This design was run with modified .lib files in place of the original ASAP7 PDK's. Gate delays, capacitances and power were changed (see the excerpt below), so these are not the results of the original ASAP7. The PDK's .lef, .gds and wire RC files are unchanged.

<file path="src/rtl/mem_stall_controller.sv">
// mem_stall_controller
//   Sequences one MEM-stage 32-bit data access onto a 16-bit asynchronous SRAM
//   as two halfword phases of WAIT_CYCLES clocks each, holding the pipeline
//   (ready=0) until the access completes.
// Ports:
//   clk, rst              clock; asynchronous active-high reset
//   wr_en, rd_en          store / load request from the MEM stage (store wins)
//   address, wdata        byte address and store data, latched on acceptance
//   rdata                 load data; holds the last completed read
//   ready                 combinational: no access pending, or access done
//   sram_addr             SRAM halfword address
//   sram_dq_out/_in/_oe   SRAM data bus (out, in, controller-drives enable)
//   sram_we_n             SRAM write enable, active-low
module mem_stall_controller #(
    parameter int unsigned WAIT_CYCLES = 5,
    parameter int unsigned BASE_ADDR   = 1024,
    parameter int unsigned SRAM_AW     = 18
) (
    input  logic               clk,
    input  logic               rst,
    input  logic               wr_en,
    input  logic               rd_en,
    input  logic [31:0]        address,
    input  logic [31:0]        wdata,
    output logic [31:0]        rdata,
    output logic               ready,
    output logic [SRAM_AW-1:0] sram_addr,
    output logic [15:0]        sram_dq_out,
    input  logic [15:0]        sram_dq_in,
    output logic               sram_dq_oe,
    output logic               sram_we_n
);
    localparam int unsigned CW = $clog2(WAIT_CYCLES + 1);
    localparam logic [CW-1:0] LAST = CW'(WAIT_CYCLES - 1);

    localparam logic [1:0] S_IDLE = 2'd0;
    localparam logic [1:0] S_LO   = 2'd1;
    localparam logic [1:0] S_HI   = 2'd2;
    localparam logic [1:0] S_DONE = 2'd3;

    logic [1:0]         state, state_d;
    logic [CW-1:0]      count, count_d;
    logic               is_write, is_write_d;
    logic [SRAM_AW-1:0] lo_addr, lo_addr_d;
    logic [31:0]        wdata_q, wdata_q_d;

    logic [SRAM_AW-1:0] sram_addr_d;
    logic [15:0]        dq_out_d;
    logic               oe_d;
    logic               we_n_d;

    logic [31:0]        offset_c;
    logic               request_c;
    logic               last_c;

    // Byte offset from the SRAM window base, wrapping modulo 2^32.
    assign offset_c  = address - BASE_ADDR;
    assign request_c = rd_en | wr_en;
    assign last_c    = (count == LAST);

    // Freeze is released while idle with nothing asked, and for the DONE cycle.
    assign ready = ((state == S_IDLE) && !request_c) || (state == S_DONE);

    // Next state, phase counter and latched transaction.
    always_comb begin
        state_d    = state;
        count_d    = count;
        is_write_d = is_write;
        lo_addr_d  = lo_addr;
        wdata_q_d  = wdata_q;
        case (state)
            S_IDLE: begin
                if (request_c) begin
                    state_d    = S_LO;
                    count_d    = '0;
                    is_write_d = wr_en;
                    lo_addr_d  = SRAM_AW'((offset_c >> 2) << 1);
                    wdata_q_d  = wdata;
                end
            end
            S_LO: begin
                if (last_c) begin
                    state_d = S_HI;
                    count_d = '0;
                end else begin
                    count_d = count + CW'(1);
                end
            end
            S_HI: begin
                if (last_c) begin
                    state_d = S_DONE;
                    count_d = '0;
                end else begin
                    count_d = count + CW'(1);
                end
            end
            S_DONE: begin
                state_d = S_IDLE;
            end
            default: begin
                state_d = S_IDLE;
                count_d = '0;
            end
        endcase
    end

    // SRAM pin values for the coming cycle, derived from the next state so the
    // registered pins line up with the phase they belong to.
    always_comb begin
        sram_addr_d = sram_addr;
        dq_out_d    = sram_dq_out;
        oe_d        = 1'b0;
        we_n_d      = 1'b1;
        if (state_d == S_LO) begin
            sram_addr_d = lo_addr_d;
            if (is_write_d) begin
                dq_out_d = wdata_q_d[15:0];
                oe_d     = 1'b1;
                // Release we_n in the last LO cycle so the address change to the
                // high half happens with the write strobe inactive.
                we_n_d   = (WAIT_CYCLES > 1) && (count_d == LAST);
            end
        end else if (state_d == S_HI) begin
            sram_addr_d = lo_addr_d | SRAM_AW'(1);
            if (is_write_d) begin
                dq_out_d = wdata_q_d[31:16];
                oe_d     = 1'b1;
                we_n_d   = 1'b0;
            end
        end
    end

    // State and transaction registers.
    always_ff @(posedge clk or posedge rst) begin
        if (rst) begin
            state    <= S_IDLE;
            count    <= '0;
            is_write <= 1'b0;
            lo_addr  <= '0;
            wdata_q  <= '0;
        end else begin
            state    <= state_d;
            count    <= count_d;
            is_write <= is_write_d;
            lo_addr  <= lo_addr_d;
            wdata_q  <= wdata_q_d;
        end
    end

    // Registered SRAM pins.
    always_ff @(posedge clk or posedge rst) begin
        if (rst) begin
            sram_addr   <= '0;
            sram_dq_out <= '0;
            sram_dq_oe  <= 1'b0;
            sram_we_n   <= 1'b1;
        end else begin
            sram_addr   <= sram_addr_d;
            sram_dq_out <= dq_out_d;
            sram_dq_oe  <= oe_d;
            sram_we_n   <= we_n_d;
        end
    end

    // Read data is captured from the bus at the last cycle of each read phase.
    always_ff @(posedge clk or posedge rst) begin
        if (rst) begin
            rdata <= '0;
        end else if (last_c && !is_write) begin
            if (state == S_LO) begin
                rdata[15:0] <= sram_dq_in;
            end else if (state == S_HI) begin
                rdata[31:16] <= sram_dq_in;
            end
        end
    end

endmodule

</file>
<file path="config.mk">
export PLATFORM = asap7
export DESIGN_NAME = mem_stall_controller
export DESIGN_NICKNAME = d
export VERILOG_FILES = /design/src/rtl/mem_stall_controller.sv
export SDC_FILE = /design/constraint.sdc
export NUM_CORES = 1
export LEC_CHECK = 0
export BUFFER_PORTS_ARGS = -buffer_cell BUFx4_ASAP7_75t_R
export CAP_MARGIN = 0
export CORE_ASPECT_RATIO = 0.75
export CORE_MARGIN = 1.2
export CORE_UTILIZATION = 50
export CORNER = TC
export CTS_BUF_LIST = BUFx4_ASAP7_75t_R BUFx8_ASAP7_75t_R BUFx16f_ASAP7_75t_R
export CTS_CLUSTER_DIAMETER = 40
export DETAILED_ROUTE_END_ITERATION = 10
export GPL_TIMING_DRIVEN = 0
export PLACE_DENSITY = 0.76
export SYNTH_ARGS = -nofsm -noshare
export SYNTH_HDL_FRONTEND = slang
export SYNTH_SLANG_ARGS = --single-unit
export TC_NLDM_LIB_FILES = /design/modified/asap7sc7p5t_AO_RVT_TT_nldm_211120.lib /design/modified/asap7sc7p5t_INVBUF_RVT_TT_nldm_220122.lib /design/modified/asap7sc7p5t_OA_RVT_TT_nldm_211120.lib /design/modified/asap7sc7p5t_SIMPLE_RVT_TT_nldm_211120.lib /design/modified/asap7sc7p5t_SEQ_RVT_TT_nldm_220123.lib
</file>
<file path="constraint.sdc">
# times in ps, capacitances in fF
create_clock -name clk -period 990 [get_ports clk]
set_input_delay 49.5 -clock clk [delete_from_list [all_inputs] [get_ports clk]]
set_output_delay 49.5 -clock clk [all_outputs]
set_load 1 [all_outputs]
</file>
<file path="asap7_excerpts/config.mk">
# Excerpt of asap7/config.mk
# The design's config.mk overrides what is set with ?=.
export DONT_USE_CELLS          = *x1p*_ASAP7* *xp*_ASAP7*
export DONT_USE_CELLS          += SDF* ICG*
export IO_PLACER_H             ?= M4
export IO_PLACER_V             ?= M5
export PLACE_DENSITY ?= 0.60
export MIN_ROUTING_LAYER       ?= M2
export MIN_CLK_ROUTING_LAYER   ?= M4
export MAX_ROUTING_LAYER       ?= M7
</file>
<file path="asap7_excerpts/tech.lef">
# Excerpt of asap7/lef/asap7_tech_1x_201209.lef
LAYER M1
  TYPE ROUTING ;
  DIRECTION VERTICAL ;
  PITCH 0.036 ;
  WIDTH 0.018 ;
END M1
LAYER M2
  TYPE ROUTING ;
  DIRECTION HORIZONTAL ;
  WIDTH 0.018 ;
  PITCH 0.045 0.036 ;
END M2
LAYER M3
  TYPE ROUTING ;
  DIRECTION VERTICAL ;
  PITCH 0.036 ;
  WIDTH 0.018 ;
END M3
LAYER M4
  TYPE ROUTING ;
  DIRECTION HORIZONTAL ;
  PITCH 0.048 ;
  WIDTH 0.024 ;
END M4
LAYER M5
  TYPE ROUTING ;
  DIRECTION VERTICAL ;
  PITCH 0.048 ;
  WIDTH 0.024 ;
END M5
LAYER M6
  TYPE ROUTING ;
  DIRECTION HORIZONTAL ;
  PITCH 0.064 ;
  WIDTH 0.032 ;
END M6
LAYER M7
  TYPE ROUTING ;
  DIRECTION VERTICAL ;
  PITCH 0.064 ;
  WIDTH 0.032 ;
  TYPE ROUTING ;
  DIRECTION VERTICAL ;
END M7
# Excerpt of asap7/lef/asap7sc7p5t_28_R_1x_220121a.lef
SITE asap7sc7p5t
  CLASS CORE ;
  SIZE 0.054 BY 0.270 ;
END asap7sc7p5t
</file>
<file path="asap7_excerpts/setRC.tcl">
# Excerpt of asap7/setRC.tcl
# kohm/um and fF/um, for estimates until the routed wires are extracted.
set_layer_rc -layer M2 -resistance 4.62311E-02 -capacitance 1.84542E-01
set_layer_rc -layer M3 -resistance 3.63251E-02 -capacitance 1.53955E-01
set_layer_rc -layer M4 -resistance 2.03083E-02 -capacitance 1.89434E-01
set_layer_rc -layer M5 -resistance 1.93005E-02 -capacitance 1.71593E-01
set_layer_rc -layer M6 -resistance 1.18619E-02 -capacitance 1.76146E-01
set_layer_rc -layer M7 -resistance 1.25311E-02 -capacitance 1.47030E-01
set_wire_rc -signal -resistance 3.23151E-02 -capacitance 1.73323E-01
set_wire_rc -clock -resistance 5.13971E-02 -capacitance 1.44549E-01
</file>
<file path="asap7_excerpts/modified/cells.lib">
/* modified .lib: these are not the original PDK's values */
/* Excerpt of the modified library that the flow read. It holds, for a selection of cell families,
   the type with the most total area after synthesis of the first run. It also covers part of the
   worst setup path after layout of the first run. Some of that path's arcs have their delay table,
   with only the index points near the path's slews and loads. Further tables are examples, with
   their first few index points only. All files have the units and conditions of the first.
   Everything else is left out. */
/* /design/modified/asap7sc7p5t_AO_RVT_TT_nldm_211120.lib (modified) */
library (asap7sc7p5t_AO_RVT_TT_nldm_211120) {
  delay_model : table_lookup;
  capacitive_load_unit (1,ff);
  leakage_power_unit : "1pW";
  time_unit : "1ps";
  voltage_unit : "1V";
  nom_voltage : 0.7;
  lu_table_template (delay_template_7x7_x1) {
    variable_1 : input_net_transition;
    variable_2 : total_output_net_capacitance;
  }
  cell (AO21x1_ASAP7_75t_R) {
    area : 0.08748;
    leakage_power () {
      value : 114.053;
    }
    pin (Y) {
      direction : output;
      function : "(A1 * A2) + (B)";
      timing () {
        related_pin : "A1";
        timing_sense : positive_unate;
        timing_type : combinational;
        cell_rise (delay_template_7x7_x1) {
          index_1 ("5, 10, 20");
          index_2 ("0.72, 1.44, 2.88");
          values ( \
            "17.1651, 20.5341, 26.6561", \
            "18.3056, 21.6731, 27.7894", \
            "20.4007, 23.7717, 29.9005" \
          );
        }
      }
    }
    pin (A1) {
      direction : input;
      capacitance : 0.561585;
      rise_capacitance : 0.561585;
      fall_capacitance : 0.552954;
    }
    pin (A2) {
      direction : input;
      capacitance : 0.57572;
      rise_capacitance : 0.57572;
      fall_capacitance : 0.575306;
    }
    pin (B) {
      direction : input;
      capacitance : 0.576444;
      rise_capacitance : 0.570155;
      fall_capacitance : 0.576444;
    }
  }
}
/* /design/modified/asap7sc7p5t_INVBUF_RVT_TT_nldm_220122.lib (modified) */
library (asap7sc7p5t_INVBUF_RVT_TT_nldm_211120) {
  lu_table_template (delay_template_7x7_x1) {
    variable_1 : input_net_transition;
    variable_2 : total_output_net_capacitance;
  }
  power_lut_template (power_template_7x7_x1) {
    variable_1 : input_transition_time;
    variable_2 : total_output_net_capacitance;
  }
  cell (BUFx4_ASAP7_75t_R) {
    area : 0.10206;
    pin (Y) {
      direction : output;
      function : "A";
      timing () {
        related_pin : "A";
        timing_sense : positive_unate;
        timing_type : combinational;
        cell_fall (delay_template_7x7_x1) {
          index_1 ("5, 10, 20");
          index_2 ("2.88, 5.76");
          values ( \
            "25.4473, 28.9843", \
            "27.0573, 30.5737", \
            "30.5283, 34.0569" \
          );
        }
      }
    }
    pin (A) {
      direction : input;
      capacitance : 0.522588;
      rise_capacitance : 0.522588;
      fall_capacitance : 0.522436;
    }
  }
  cell (BUFx6f_ASAP7_75t_R) {
    area : 0.1458;
    leakage_power () {
      value : 339.696;
    }
    pin (Y) {
      direction : output;
      function : "A";
      internal_power () {
        related_pin : "A";
        rise_power (power_template_7x7_x1) {
          index_1 ("5, 10, 20");
          index_2 ("2.88, 5.76, 11.52");
          values ( \
            "0.375539, 0.392551, 0.409517", \
            "0.367808, 0.383598, 0.400762", \
            "0.356979, 0.370139, 0.384869" \
          );
        }
      }
    }
    pin (A) {
      direction : input;
      capacitance : 1.16678;
      rise_capacitance : 1.16564;
      fall_capacitance : 1.16678;
    }
  }
  cell (BUFx8_ASAP7_75t_R) {
    area : 0.17496;
    pin (Y) {
      direction : output;
      function : "A";
      timing () {
        related_pin : "A";
        timing_sense : positive_unate;
        timing_type : combinational;
        cell_fall (delay_template_7x7_x1) {
          index_1 ("10, 20, 40");
          index_2 ("5.76, 11.52, 23.04");
          values ( \
            "25.8726, 29.3685, 35.1154", \
            "29.541, 33.0394, 38.7927", \
            "36.5196, 40.004, 45.7436" \
          );
        }
      }
    }
    pin (A) {
      direction : input;
      capacitance : 0.826484;
      rise_capacitance : 0.826484;
      fall_capacitance : 0.825444;
    }
  }
  cell (INVx1_ASAP7_75t_R) {
    area : 0.04374;
    leakage_power () {
      value : 49.1124;
    }
    pin (Y) {
      direction : output;
      function : "!A";
      timing () {
        related_pin : "A";
        timing_sense : negative_unate;
        timing_type : combinational;
        cell_rise (delay_template_7x7_x1) {
          index_1 ("5, 10");
          index_2 ("0.72, 1.44");
          values ( \
            "6.97622, 9.93966", \
            "8.78635, 11.7321" \
          );
        }
      }
    }
    pin (A) {
      direction : input;
      capacitance : 0.489743;
      rise_capacitance : 0.489743;
      fall_capacitance : 0.489521;
    }
  }
}
/* /design/modified/asap7sc7p5t_OA_RVT_TT_nldm_211120.lib (modified) */
library (asap7sc7p5t_OA_RVT_TT_nldm_211120) {
  lu_table_template (delay_template_7x7_x1) {
    variable_1 : input_net_transition;
    variable_2 : total_output_net_capacitance;
  }
  power_lut_template (power_template_7x7_x1) {
    variable_1 : input_transition_time;
    variable_2 : total_output_net_capacitance;
  }
  cell (OA21x2_ASAP7_75t_R) {
    area : 0.10206;
    leakage_power () {
      value : 202.717;
    }
    pin (Y) {
      direction : output;
      function : "(A1 * B) + (A2 * B)";
      timing () {
        related_pin : "A1";
        timing_sense : positive_unate;
        timing_type : combinational;
        cell_rise (delay_template_7x7_x1) {
          index_1 ("5, 10, 20");
          index_2 ("1.44, 2.88, 5.76");
          values ( \
            "11.9899, 14.0862, 17.7248", \
            "12.8544, 14.9493, 18.5834", \
            "14.7361, 16.7992, 20.4396" \
          );
        }
      }
      internal_power () {
        related_pin : "B";
        when : "(!A1 * A2)";
        rise_power (power_template_7x7_x1) {
          index_1 ("5, 10");
          index_2 ("1.44, 2.88, 5.76");
          values ( \
            "0.14932, 0.156536, 0.163857", \
            "0.146137, 0.153135, 0.160643" \
          );
        }
      }
    }
    pin (A1) {
      direction : input;
      capacitance : 0.404919;
      rise_capacitance : 0.399416;
      fall_capacitance : 0.404919;
    }
    pin (A2) {
      direction : input;
      capacitance : 0.42697;
      rise_capacitance : 0.426265;
      fall_capacitance : 0.42697;
    }
    pin (B) {
      direction : input;
      capacitance : 0.418037;
      rise_capacitance : 0.418037;
      fall_capacitance : 0.412531;
    }
  }
}
/* /design/modified/asap7sc7p5t_SIMPLE_RVT_TT_nldm_211120.lib (modified) */
library (asap7sc7p5t_SIMPLE_RVT_TT_nldm_211120) {
  lu_table_template (delay_template_7x7_x1) {
    variable_1 : input_net_transition;
    variable_2 : total_output_net_capacitance;
  }
  cell (AND2x2_ASAP7_75t_R) {
    area : 0.08748;
    leakage_power () {
      value : 254.636;
    }
    pin (Y) {
      direction : output;
      function : "(A * B)";
      timing () {
        related_pin : "B";
        timing_sense : positive_unate;
        timing_type : combinational;
        cell_fall (delay_template_7x7_x1) {
          index_1 ("10, 20");
          index_2 ("1.44, 2.88, 5.76");
          values ( \
            "14.6955, 16.9047, 20.6642", \
            "17.3045, 19.4994, 23.2692" \
          );
        }
      }
    }
    pin (A) {
      direction : input;
      capacitance : 0.386661;
      rise_capacitance : 0.386661;
      fall_capacitance : 0.376082;
    }
    pin (B) {
      direction : input;
      capacitance : 0.421058;
      rise_capacitance : 0.42082;
      fall_capacitance : 0.421058;
    }
  }
  cell (MAJx2_ASAP7_75t_R) {
    area : 0.13122;
    leakage_power () {
      value : 169.111;
    }
    pin (Y) {
      direction : output;
      function : "(A * B) + (A * C) + (B * C)";
      timing () {
        related_pin : "A";
        timing_sense : positive_unate;
        timing_type : combinational;
        cell_rise (delay_template_7x7_x1) {
          index_1 ("5, 10, 20");
          index_2 ("1.44, 2.88, 5.76");
          values ( \
            "12.6478, 14.8921, 18.7027", \
            "13.5087, 15.7486, 19.559", \
            "15.3966, 17.6277, 21.4377" \
          );
        }
      }
    }
    pin (A) {
      direction : input;
      capacitance : 0.436261;
      rise_capacitance : 0.435995;
      fall_capacitance : 0.436261;
    }
    pin (B) {
      direction : input;
      capacitance : 0.823228;
      rise_capacitance : 0.816702;
      fall_capacitance : 0.823228;
    }
    pin (C) {
      direction : input;
      capacitance : 0.700077;
      rise_capacitance : 0.700077;
      fall_capacitance : 0.69947;
    }
  }
  cell (NAND2x1_ASAP7_75t_R) {
    area : 0.08748;
    leakage_power () {
      value : 74.8131;
    }
    pin (Y) {
      direction : output;
      function : "(!A) + (!B)";
      timing () {
        related_pin : "A";
        timing_sense : negative_unate;
        timing_type : combinational;
        cell_fall (delay_template_7x7_x1) {
          index_1 ("40, 80");
          index_2 ("0.72, 1.44");
          values ( \
            "10.3135, 12.7211", \
            "12.7025, 16.0001" \
          );
        }
      }
      timing () {
        related_pin : "B";
        timing_sense : negative_unate;
        timing_type : combinational;
        cell_rise (delay_template_7x7_x1) {
          index_1 ("10, 20, 40");
          index_2 ("1.44, 2.88, 5.76, 11.52");
          values ( \
            "10.2715, 14.853, 23.8619, 41.6455", \
            "13.0883, 17.6682, 26.6373, 44.5277", \
            "17.5596, 23.3112, 32.6166, 50.3894" \
          );
        }
      }
    }
    pin (A) {
      direction : input;
      capacitance : 0.762441;
      rise_capacitance : 0.762441;
      fall_capacitance : 0.734558;
    }
    pin (B) {
      direction : input;
      capacitance : 0.762555;
      rise_capacitance : 0.761409;
      fall_capacitance : 0.762555;
    }
  }
  cell (NOR2x1_ASAP7_75t_R) {
    area : 0.08748;
    leakage_power () {
      value : 84.5247;
    }
    pin (Y) {
      direction : output;
      function : "(!A * !B)";
      timing () {
        related_pin : "A";
        timing_sense : negative_unate;
        timing_type : combinational;
        cell_rise (delay_template_7x7_x1) {
          index_1 ("5, 10");
          index_2 ("0.72, 1.44");
          values ( \
            "6.64724, 8.65669", \
            "7.72415, 9.74946" \
          );
        }
      }
    }
    pin (A) {
      direction : input;
      capacitance : 1.11151;
      rise_capacitance : 1.06975;
      fall_capacitance : 1.11151;
    }
    pin (B) {
      direction : input;
      capacitance : 1.12907;
      rise_capacitance : 1.12907;
      fall_capacitance : 1.12633;
    }
  }
  cell (OR2x2_ASAP7_75t_R) {
    area : 0.08748;
    leakage_power () {
      value : 232.788;
    }
    pin (Y) {
      direction : output;
      function : "(A) + (B)";
      timing () {
        related_pin : "A";
        timing_sense : positive_unate;
        timing_type : combinational;
        cell_rise (delay_template_7x7_x1) {
          index_1 ("5, 10, 20");
          index_2 ("1.44, 2.88, 5.76");
          values ( \
            "18.877, 22.3191, 28.4765", \
            "20.6769, 24.1353, 30.2956", \
            "24.1125, 27.5262, 33.684" \
          );
        }
      }
    }
    pin (A) {
      direction : input;
      capacitance : 0.420575;
      rise_capacitance : 0.41123;
      fall_capacitance : 0.420575;
    }
    pin (B) {
      direction : input;
      capacitance : 0.432234;
      rise_capacitance : 0.432234;
      fall_capacitance : 0.431234;
    }
  }
  cell (TIEHIx1_ASAP7_75t_R) {
    area : 0.04374;
    leakage_power () {
      value : 1.17496;
    }
    pin (H) {
      direction : output;
      function : "1";
    }
  }
  cell (XNOR2x2_ASAP7_75t_R) {
    area : 0.16038;
    leakage_power () {
      value : 279.114;
    }
    pin (Y) {
      direction : output;
      function : "(A * B) + (!A * !B)";
      timing () {
        related_pin : "A";
        timing_sense : positive_unate;
        timing_type : combinational;
        when : "B";
        cell_rise (delay_template_7x7_x1) {
          index_1 ("5, 10");
          index_2 ("1.44, 2.88, 5.76");
          values ( \
            "23.0144, 26.8985, 33.5685", \
            "24.2279, 28.1114, 34.7828" \
          );
        }
      }
    }
    pin (A) {
      direction : input;
      capacitance : 0.914296;
      rise_capacitance : 0.910289;
      fall_capacitance : 0.914296;
    }
    pin (B) {
      direction : input;
      capacitance : 0.883927;
      rise_capacitance : 0.883927;
      fall_capacitance : 0.785624;
    }
  }
}
/* /design/modified/asap7sc7p5t_SEQ_RVT_TT_nldm_220123.lib (modified) */
library (asap7sc7p5t_SEQ_RVT_TT_nldm_220123) {
  lu_table_template (delay_template_7x7) {
    variable_1 : input_net_transition;
    variable_2 : total_output_net_capacitance;
  }
  power_lut_template (passive_power_template_7x1) {
    variable_1 : input_transition_time;
  }
  cell (DFFASRHQNx1_ASAP7_75t_R) {
    area : 0.37908;
    leakage_power () {
      value : 435.718;
    }
    pin (QN) {
      direction : output;
      function : "IQN";
      timing () {
        related_pin : "CLK";
        timing_sense : non_unate;
        timing_type : rising_edge;
        cell_fall (delay_template_7x7) {
          index_1 ("10, 20, 40");
          index_2 ("0.72, 1.44");
          values ( \
            "35.1181, 38.9076", \
            "37.3004, 41.091", \
            "40.9781, 44.7732" \
          );
        }
      }
    }
    pin (CLK) {
      direction : input;
      capacitance : 0.342545;
      rise_capacitance : 0.342545;
      fall_capacitance : 0.341211;
      internal_power () {
        when : "(!D * !RESETN * !SETN * !QN)";
        rise_power (passive_power_template_7x1) {
          index_1 ("5, 10");
          values ( \
            "0.309736, 0.306365" \
          );
        }
      }
    }
    pin (D) {
      direction : input;
      capacitance : 0.415642;
      rise_capacitance : 0.415642;
      fall_capacitance : 0.413479;
    }
    pin (RESETN) {
      direction : input;
      capacitance : 0.547445;
      rise_capacitance : 0.547445;
      fall_capacitance : 0.54562;
    }
    pin (SETN) {
      direction : input;
      capacitance : 0.798793;
      rise_capacitance : 0.797158;
      fall_capacitance : 0.798793;
    }
    ff (IQN,IQNN) {
      clear : "!SETN";
      clocked_on : "CLK";
      next_state : "!D";
      preset : "!RESETN";
    }
  }
}
</file>
The following results are with the modified .lib, not the original.
== Word-level counts from Yosys, hierarchy flattened ==
Index checks and enable logic that the tools add are counted.
Word-level totals
  register bits after elaboration: 124
  output and inout bits: 69
  input port bits: 84
  logic and storage cells: 61
Cells by class
  equal/unequal tests: 9
  muxes and demuxes: 26
  add/sub/neg operators: 2
  bitwise gates (word level): 2
  reduce and logical (&&, ||, !) cells: 11
Operators by type and width (number)
  $mux 18: 4
  $mux 16: 4
  $mux 32: 2
  $sub 19x11->19 const B: 1
  $mux 1: 9
  $pmux 2 s4: 1
  $eq 2x2->1 const B: 3
  $eq 3x3->1 const B: 2
  $mux 2: 3
  $mux 3: 2
  $pmux 3 s2: 1
  $reduce_and 3->1: 2
  $eq 2x1->1 const B: 2
  $ne 2x2->1 const B: 2
  $add 3x1->3 const B: 1
  $logic_and 1x1->1: 2
  $logic_not 1->1: 2
  $logic_not 2->1: 1
  $reduce_and 2->1: 1
  $reduce_bool 2->1: 1
  $reduce_or 2->1: 1
  $logic_or 1x1->1: 1
  $not 1->1: 1
  $or 1x1->1: 1

== Logic depth before layout (Yosys ltp) ==
Gate-level depths: netlist of the first run.
  depth in word-level cells: 6
  mapped depth: 9
  depth with buffers taken out: 5

== Least setup slack after synthesis of the first run ==
Ideal clock, no wire load.
  path type: register to register
  start point: register count[0]
  end point: register rdata[10]
  clock period less this slack: 239.3 ps
  stages on the path, launching flop included: 9
  required time: 978.2 ps
  arrival: 227.5 ps
  path slack: 750.7 ps
  buffers on the path: 3
  library setup time: 11.8 ps
  cell sequence: DFFASRHQNx1 > INVx4 > OR3x1 > BUFx6f > OR4x2 > BUFx6f > NAND2x1 > OA21x2 > BUFx6f
Between the ends
  cells in the longest elaborated chain, start to end: 3
RTL lines
  from (decl): line 42  | logic [CW-1:0] count, count_d;
  from (signal assigned): line 143  | count <= count_d;
  $eq 3x3->1: line 59  | assign last_c = (count == LAST);
  $logic_and 1x1->1: line 169  | end else if (last_c && !is_write) begin
  $reduce_and 2->1 (no line)
  to (signal assigned): line 171  | rdata[15:0] <= sram_dq_in;
  to (decl): line 25  | output logic [31:0] rdata,
Every way passes these cells.
A chain may end at the register's enable or synchronous reset.

== Final worst setup path of the first run ==
  start point: register state[0]
  end point: output ready
Between the ends
  cells in the longest elaborated chain, start to end: 3
  elaborated cells on any way between the ends: 4
  those cells by class: eq/ne (1); reduce/logical (3)
RTL lines
  from (decl): line 41  | logic [1:0] state, state_d;
  from (signal assigned): line 142  | state <= state_d;
  $logic_not 2->1: line 62  | assign ready = ((state == S_IDLE) && !request_c) || (state == S_DONE);
  $logic_and 1x1->1: line 62
  $logic_or 1x1->1 *: line 62
  to (decl): line 26  | output logic ready,
Mark *: on every way between the ends. The rest lies on a longest branch, timed or not.

== Cells and area after synthesis of the first run, for the excerpt's cell types ==
Instances and area
  DFFASRHQNx1: number 124, area of all instances 47.006 um2
  OA21x2: number 76, area of all instances 7.757 um2
  BUFx6f: number 49, area of all instances 7.144 um2
  AO21x1: number 57, area of all instances 4.986 um2
  NOR2x1: number 44, area of all instances 3.849 um2
  NAND2x1: number 40, area of all instances 3.499 um2
  INVx1: number 75, area of all instances 3.280 um2
  AND2x2: number 30, area of all instances 2.624 um2
  OR2x2: number 26, area of all instances 2.274 um2
  XNOR2x2: number 3, area of all instances 0.481 um2
  BUFx8: number 1, area of all instances 0.175 um2
  MAJx2: number 1, area of all instances 0.131 um2
  TIEHIx1: number 1, area of all instances 0.044 um2
  types not in the excerpt (19): number 119, area of all instances 11.256 um2
  total: number 646, area of all instances 94.508 um2

== Cell delays on the worst setup path of the routed design of the first run ==
Loads are pin plus wire capacitance. Wire resistance can move a delay away from a plain table lookup.
Launch
  path type: register to output
  clock arrival at the launching flip-flop: 99.2 ps
Arcs
  DFFASRHQNx1: pins CLK->QN, edges rise->fall, wire delay to the input 0.0 ps, slew at the input 12.0 ps, load capacitance 1.44 fF, arc delay 39.3 ps
  BUFx8: pins A->Y, edges fall->fall, wire delay to the input 0.1 ps, slew at the input 17.9 ps, load capacitance 7.31 fF, arc delay 29.0 ps
  AND2x2: pins B->Y, edges fall->fall, wire delay to the input 0.5 ps, slew at the input 15.3 ps, load capacitance 3.77 fF, arc delay 19.3 ps
  NAND2x1: pins B->Y, edges fall->rise, wire delay to the input 0.2 ps, slew at the input 13.0 ps, load capacitance 4.96 fF, arc delay 21.9 ps
  NAND2x1: pins A->Y, edges rise->fall, wire delay to the input 0.3 ps, slew at the input 40.4 ps, load capacitance 1.19 fF, arc delay 11.8 ps
  BUFx4: pins A->Y, edges fall->fall, wire delay to the input 0.2 ps, slew at the input 11.6 ps, load capacitance 1.12 fF, arc delay 25.4 ps
At the end point
  arrival: 247.4 ps
  required time: 940.5 ps
  path slack: 693.1 ps

The following results are with the modified .lib, not the original.
==> impl_metrics.yaml, run 1 <==
logic_synthesis:
  synth_most_common_cell: "DFFASRHQNx1"
  syn_avg_cell_area_sq_um: 0.146
  synth.top_cell.area_share: 0.497
  synth_cells: 646
  synth.distinct_cells: 32
  netlist_area_sq_um: 94.5
  synth_area_leaders: "DFFASRHQNx1, OA21x2, BUFx6f, AO21x1, NOR2x1"
  ys_ff_latch: 124
  synth_top_area_cell: "DFFASRHQNx1"
  synth_flop_cell: "DFFASRHQNx1"
  yosysWarnings: 1
  ys_seq_area_frac: 0.497
  synth_common_cells: "DFFASRHQNx1, OA21x2, INVx1"
  ys_async_sr_fraction: 1.00
clocking:
  cts_buffer_depth: 2
  clkTransAtPathRegs_ps: 12
  cts_tree: "built"
  cts.sinks: 124
  cts-root-buf: "BUFx4"
  clock_latency_ps: 100
  numCtsBuffers: 17
  htree_levels: 4
timing:
  hold_slack_ps: 4.97
  fin_worst_skew_ps: 5.72
  worst_pin_slew_ps: 99.5
  tns_ps: 0
  period_needed_ps: 297
  final-max-slew-violation-count: 0
  setup_violations: 0
  max_freq_mhz: 3370
  period_share: 0.300
  max-slew-margin-rel: 0.689
  final_hold_viol_count: 0
  grt_setup_unrepaired: "no"
  layout_setup_ws_ps: 693
drt:
  drtAntennaViolNets: 0
  drt_wl_total_mm: 2.00
  viasPerCell: 6.14
  first_iter_violations: 166
  m3WireLength_um: 924
  wl_m4_um: 202
  vias: 6819
  highest_layer: "M5"
  m2_length_um: 781
  avgRoutedWirePerCell_um: 1.80
  dr.pass1.iters: 4
  drc_errors: 0
global_route:
  grt_pass1_vias: 6495
  grt_max_degree: 57
  grt_pass1_wl_mm: 3.18
  track_usage: 0.0941
  grt_overflow_total: 0
placed_design:
  portBuffers: 137
  place.gp.congestion: 0.555
  dp_hpwl_mm: 1.40
  dp_slack_ps: 730
floorplan:
  rows: 43
  start_util: 0.514
  chipHeight_um: 14.3
  fp.dieArea_sq_um: 261
  core-area_sq_um: 184
  die_w_um: 18.3
  io_pins: 153
worst_setup_path:
  required_ps: 941
  startpoint_type: "flip-flop"
  cp-end-kind: "primary output"
  critPathBufInv: 2
  cp_common_cell: "NAND2x1"
  arrival_ps: 247
  crit_path_max_incr_delay_ps: 39
  critPathSlowestCell: "DFFASRHQNx1"
  crit_chain: "BUFx8 > AND2x2 > NAND2x1 > NAND2x1 > BUFx4"
  critPathMaxFanout: 10
  critical-path-top-delay-family: "buffers and inverters"
  critical_path_class: "flip-flop to primary output"
  r2r_slack_ps: 729
run:
  maxCapViolCount: 0
layout:
  drive_above_1_share: 0.500
  fin_util: 0.707
  fin_nets: 1095
  syn_to_final_growth_pct: 37.5
  diodes: 0
power_and_ir_drop:
  power-per-cell-area_nw_per_um2: 7110
  p_leak_nw: 117
  irDropWorstVdd_mv: 4.55
worst_hold_path:
  min_path_type: "input pin to flip-flop"
outcome:
  status: "finished clean"
## cell usage in the layout (no fill, tap or decap), types with 16 or more instances in the layout
| cell type | netlist | routed |
|---|---|---|
| INVx1 | 75 | 74 |
| BUFx16f | 0 | 16 |
| OR2x2 | 26 | 26 |
| BUFx6f | 49 | 49 |
| BUFx4 | 0 | 138 |
| TIEHIx1 | 1 | 124 |
| AO21x1 | 57 | 57 |
| BUFx2 | 51 | 135 |
| AND2x2 | 30 | 30 |
| NOR2x1 | 44 | 44 |
| OA21x2 | 76 | 76 |
| OR5x1 | 17 | 17 |
| NAND2x1 | 40 | 40 |
| DFFASRHQNx1 | 124 | 124 |
## layout make-up
cell class,count,area [sq um]
tie cells,124,5.42
fillers,915,53.8
inverters,76,3.40
multi-input cells,335,32.3
plain buffers,110,11.8
clock inverters,14,1.09
flip-flops and latches,124,47.0
repair buffers,223,21.0
well taps,86,2.51
clock buffers,18,5.41
## logic make-up after synthesis
group / Yosys count / share of synthesized area
buffers and inverters: 186 / 0.161
AO/OA/AOI/OAI: 154 / 0.162
flip-flops: 124 / 0.497
AND/OR/NAND/NOR: 175 / 0.169
XOR/XNOR: 5 / 0.00849
other: 1 / 0.000463
adder cells (fa/ha/maj): 1 / 0.00139
## worst register-to-register path: stages, from the launching register on
cell and delay (ps):
DFFASRHQNx1 53, INVx4 15, OR3x1 33, BUFx6f 21
AO22x1 30, BUFx6f 22, NAND2x2 19, BUFx6f 23
OA21x2 16, BUFx6f 13
## routing by layer
layer	GRT usage	vias to the layer above
M1	-	2608
M2	0.219	3660
M3	0.175	459
M4	0.0335	92
M5	0.0373	0
M6	0	0
M7	0	-
## state kept, by name (all words and copies together) (netlist names)
name,count
sram_dq_oe,1
lo_addr,18
count,3
sram_addr,18
state,2
is_write,1
rdata,32
sram_dq_out,16
wdata_q,32
sram_we_n,1
## stage by stage
step / power, W / cells / instance area (sq um)
after floorplan: 0.000671 / 769 / 99.9
after global placement: 0.000762 / 992 / 116
after detailed placement: 0.000766 / 994 / 117
after CTS: 0.000925 / 1093 / 129
after global routing: 0.000960 / 1110 / 130
final: 0.000923 / 1110 / 130
## power by group
part | internal, W | leakage [nW] | switching, W | total (W)
logic | 0.000266 | 75.9 | 0.000187 | 0.000453
registers | 0.000285 | 32.3 | 0.0000312 | 0.000316
clock network | 0.0000922 | 8.25 | 0.0000618 | 0.000154
total | 0.000642 | 117 | 0.000280 | 0.000923
## worst paths after layout
path                                     from             end  cells after the start
min in group asynchronous                 rst    sram_addr[8]                      4
max in group asynchronous                 rst       sram_we_n                      5
worst max-delay path                 state[0]           ready                      5
worst max register to register       count[0]  sram_dq_out[0]                      9
worst min-delay path            sram_dq_in[9]       rdata[25]                      4
worst min register to register  sram_addr[15]   sram_addr[15]                      1
## repair_timing
action | CTS | global route
setup buffers | 0 | 0
hold buffers | 67 | 17
hold endpoints to repair | 77 | 22
resized for setup | 0 | 0
Power figures use the tool's default switching activity.
==> run 2, diff against run 1 <==
Settings changed: PLACE_DENSITY 0.76 to 0.79.
Clock period 990 ps to 270 ps, I/O delays scaled along.
The following results are with the modified .lib, not the original.
==> impl_metrics.yaml, run 2 (synthesis gave the netlist of run 1 again) <==
floorplan:
  chipHeight_um: 14.3
  io_pins: 153
  start_util: 0.514
  fp.dieArea_sq_um: 261
  die_w_um: 18.3
  rows: 43
  core-area_sq_um: 184
power_and_ir_drop:
  p_int_w: 0.00245
  p_leak_nw: 125
  swShare: 0.303
  p_seq_frac: 0.330
  combPwrFrac: 0.507
  p_sw_w: 0.00106
  power-per-cell-area_nw_per_um2: 25000
  clkPwrFrac: 0.163
  irDropWorstVdd_mv: 16.0
layout:
  regArea_sq_um: 47.0
  fin_util: 0.764
  final_common_cell: "BUFx2"
  drive_above_1_share: 0.560
  fill_cells: 838
  syn_to_final_growth_pct: 48.5
  fin_area_sq_um: 140
  multi_input_area_sq_um: 32.3
  diodes: 0
  fin_nets: 1237
  final_cell_mix: "BUFx2, BUFx4, DFFASRHQNx1, TIEHIx1"
  largestRegisters: "rdata: 32 flops, wdata_q: 32 flops"
drt:
  dr.pass1.iters: 3
  drc_errors: 0
  vias: 7686
  drt_wl_total_mm: 2.22
  avgRoutedWirePerCell_um: 1.77
  viasPerCell: 6.14
  drtAntennaViolNets: 0
  first_iter_violations: 98
timing:
  worst_pin_slew_ps: 102
  max_freq_mhz: 3800
  final_hold_viol_count: 0
  grt_setup_unrepaired: "no"
  period_needed_ps: 263
  max-slew-margin-rel: 0.681
  tns_ps: 0
  period_share: 0.974
  final-max-slew-violation-count: 0
  setup_violations: 0
  fin_worst_skew_ps: 7.87
clocking:
  cts-root-buf: "BUFx4"
  clkTransAtPathRegs_ps: 13
  htree_levels: 4
  cts_buffer_depth: 2
  cts.sinks: 124
  clock_latency_ps: 101
  cts_tree: "built"
  numCtsBuffers: 17
worst_setup_path:
  r2r_slack_ps: 7
  reg2reg_to: "rdata[29]"
  ff2ff_path_depth: 8
  critPathMaxFanout: 10
  cp-end-kind: "flip-flop"
  required_ps: 362
  critical_path_class: "flip-flop to flip-flop"
  r2r-start: "count[0]"
  arrival_ps: 355
  startpoint_type: "flip-flop"
global_route:
  track_usage: 0.101
  grt_max_degree: 49
  grt_pass1_vias: 7112
  grt_pass1_wl_mm: 3.46
  grt_overflow_total: 0
placed_design:
  dp_hpwl_mm: 1.41
  place.gp.congestion: 0.540
  place_area_sq_um: 117
  portBuffers: 137
run:
  maxCapViolCount: 0
outcome:
  status: "finished clean"
worst_hold_path:
  min_path_type: "input pin to async pin"
## run 2: per-layer routing
layer / track usage / wire length [um] / vias to the layer above
M1: - / - / 2892
M2: 0.235 / 820 / 4173
M3: 0.200 / 1080 / 523
M4: 0.0313 / 228 / 98
M5: 0.0308 / 84 / 0
M6: 0 / 0 / 0
M7: 0 / 0 / -
## run 2: worst max-delay path by stage
stage / end / from / cells after the start / slack (ps)
floorplan: rdata[10] / count[0] / 8 / 31
global placement: sram_we_n / rst / 2 / 16
detailed placement: rdata[10] / count[0] / 8 / 16
CTS: ready / state[0] / 5 / 9
global route: rdata[29] / count[0] / 8 / 3
finish: rdata[29] / count[0] / 8 / 7
## run 2: through the flow
step	hold slack [ps]	worst slack, ps	power, W	std cells
3_5_place_dp	32.6	15.6	0.00281	994
5_1_grt	0.0931	2.73	0.00364	1252
3_3_place_gp	32.7	16.3	0.00279	992
2_1_floorplan	25.6	30.7	0.00246	769
4_1_cts	-4.72	8.85	0.00349	1232
6_report	0.857	7.05	0.00351	1252
## run 2: cell type report
class / instances / area share
multi-input combinational: 335 / 0.230
inverter: 76 / 0.0242
clock buffer: 20 / 0.0410
buffer: 110 / 0.0843
tie: 124 / 0.0387
clock inverter: 12 / 0.00592
timing repair buffer: 365 / 0.223
tap: 86 / 0.0179
sequential: 124 / 0.335
## run 2: repair_timing
item / in CTS / in global routing
setup buffers: 0 / 2
resized for setup: 0 / 1
setup endpoints to repair: 0 / 2
hold buffers: 206 / 18
hold endpoints to repair: 191 / 21
## run 2: power by group through the flow
stage	clock network [W]	logic (W)	registers, W
after detailed placement	0	0.00164	0.00117
after global routing	0.000600	0.00187	0.00117
after global placement	0	0.00162	0.00117
after floorplan	0	0.00130	0.00116
final	0.000572	0.00178	0.00116
after CTS	0.000577	0.00176	0.00116
## run 2: critical path: stages (launching register included)
cell         delay, ps
DFFASRHQNx1         51
INVx4               14
OR3x1               33
BUFx6f              21
OR4x2               58
BUFx6f              28
OA21x2              14
BUFx2               17
BUFx3               16
==> run 3, diff against run 2 <==
Settings changed: CORE_UTILIZATION 50 to 25, PLACE_DENSITY 0.79 to 0.47.
The following results are with the modified .lib, not the original.
==> impl_metrics.yaml, run 3 (synthesis gave the netlist of run 1 again) <==
layout:
  fill_cells: 1849
  diodes: 0
  syn_to_final_growth_pct: 40.7
  fin_cells: 1169
  fin_util: 0.361
  drive_above_1_share: 0.508
  largestRegisters: "rdata: 32 flops, wdata_q: 32 flops"
  final_cell_mix: "BUFx2, BUFx4, DFFASRHQNx1, TIEHIx1, INVx1"
  final_common_cell: "BUFx2"
  fin_nets: 1119
worst_setup_path:
  r2r-start: "count[1]"
  critical-path-top-delay-family: "buffers and inverters"
  ff2ff_path_depth: 9
  startpoint_type: "flip-flop"
  arrival_ps: 317
  crit_path_max_incr_delay_ps: 41
  crit_chain: "INVx1 > OR3x1 > BUFx6f > AO22x1 > BUFx6f > NAND2x2 > BUFx6f > OA21x2 > BUFx6f"
  critPathMaxFanout: 10
  critPathBufInv: 5
  cp_common_cell: "BUFx6f"
  cp-end-kind: "flip-flop"
  critPathSlowestCell: "DFFASRHQNx1"
  reg2reg_to: "sram_dq_out[15]"
  required_ps: 329
  r2r_slack_ps: 12
  critical_path_class: "flip-flop to flip-flop"
timing:
  max-slew-margin-rel: 0.707
  fin_worst_skew_ps: 5.53
  max_freq_mhz: 3880
  final_hold_viol_count: 0
  period_share: 0.955
  layout_setup_ws_ps: 12.0
  worst_pin_slew_ps: 93.7
  grt_setup_unrepaired: "no"
  setup_violations: 0
  period_needed_ps: 258
  final-max-slew-violation-count: 0
drt:
  m2_length_mm: 1.07
  m3WireLength_um: 995
  viasPerCell: 5.87
  wl_m4_um: 152
  vias: 6857
  dr.pass1.iters: 4
  drc_errors: 0
  drtAntennaViolNets: 0
  avgRoutedWirePerCell_um: 1.98
  first_iter_violations: 109
  drt_wl_total_mm: 2.32
power_and_ir_drop:
  power-per-cell-area_nw_per_um2: 25700
  irDropWorstVdd_mv: 5.51
  p_leak_nw: 118
clocking:
  post_cts_resized: 0
  htree_levels: 4
  cts-root-buf: "BUFx8"
  cts.sinks: 124
  cts_tree: "built"
  cts_buffer_depth: 2
  numCtsBuffers: 17
  clkTransAtPathRegs_ps: 11
  clock_latency_ps: 75
global_route:
  gr-usage-m3: 0.107
  grt_pass1_wl_mm: 3.57
  grt_pass1_vias: 6517
  grt.busiest_layer: "M2"
  grt_overflow_total: 0
  grt_max_degree: 51
  track_usage: 0.0608
  use_m2: 0.148
  m4_usage: 0.0242
placed_design:
  place.gp.congestion: 0.524
  dp_hpwl_mm: 1.65
  dp_slack_ps: 5.33
  place_inst: 1030
  portBuffers: 137
worst_hold_path:
  hp-start: "wdata[3]"
  hold_path_end: "wdata_q[3]"
  whs_path_depth: 4
  min_path_type: "input pin to flip-flop"
floorplan:
  chipHeight_um: 19.2
  fp.dieArea_sq_um: 478
  start_util: 0.257
  rows: 61
  io_pins: 153
  core-area_sq_um: 368
  die_w_um: 24.9
run:
  maxCapViolCount: 0
outcome:
  status: "finished clean"
[run 3: worst register-to-register path: cells and delay by family, from the launching register on]
kind	cells	stage delay, ps
flops	1	41
compound gates	2	47
buf+inv	5	100
simple gates	2	56
[run 3: per-stage QoR]
| step | TNS, ps | hold WS, ps | cell area, sq um | total power [W] |
|---|---|---|---|---|
| 2_1_floorplan | 0 | 25.6 | 99.9 | 0.00246 |
| 3_3_place_gp | -19.0 | 32.6 | 117 | 0.00283 |
| 3_5_place_dp | 0 | 33.4 | 118 | 0.00283 |
| 4_1_cts | 0 | 0.685 | 133 | 0.00345 |
| 5_1_grt | 0 | 0.199 | 133 | 0.00358 |
| 6_report | 0 | 2.65 | 133 | 0.00342 |
[run 3: cell type report]
class | instances | area, sq um | area share
clock buffers | 22 | 6.18 | 0.0465
inverters | 76 | 3.40 | 0.0255
clock inverters | 9 | 0.554 | 0.00417
plain buffers | 110 | 11.8 | 0.0889
flip-flops and latches | 124 | 47.0 | 0.353
repair buffers | 247 | 22.8 | 0.171
well taps | 122 | 3.56 | 0.0268
tie cells | 124 | 5.42 | 0.0408
multi-input cells | 335 | 32.3 | 0.243
[run 3: how the worst max path moves through the flow]
stage	from	to	cells after the start
6_report	count[1]	sram_dq_out[15]	9
5_1_grt	count[1]	sram_dq_out[15]	9
4_1_cts	count[0]	sram_addr[6]	8
3_5_place_dp	count[0]	sram_addr[6]	8
3_3_place_gp	rst	sram_we_n	2
2_1_floorplan	count[0]	rdata[10]	8
[run 3: what timing repair did]
item                                    in CTS  in global routing
setup buffers                                0                  3
hold endpoints to repair                    98                  2
hold buffers                               103                  2
endpoints found under the setup margin       0                  4
[run 3: per-layer routing]
layer	share of wire	vias up
M7	0	-
M6	0	0
M5	0.046	0
M4	0.066	94
M3	0.43	294
M2	0.46	3814
M1	-	2655
[run 3: where the power goes]
group	leakage (nW)	total [W]	switching, W	internal, W
registers	32.3	0.00115	0.000109	0.00105
clock network	8.47	0.000586	0.000221	0.000365
logic	77.6	0.00168	0.000695	0.000983
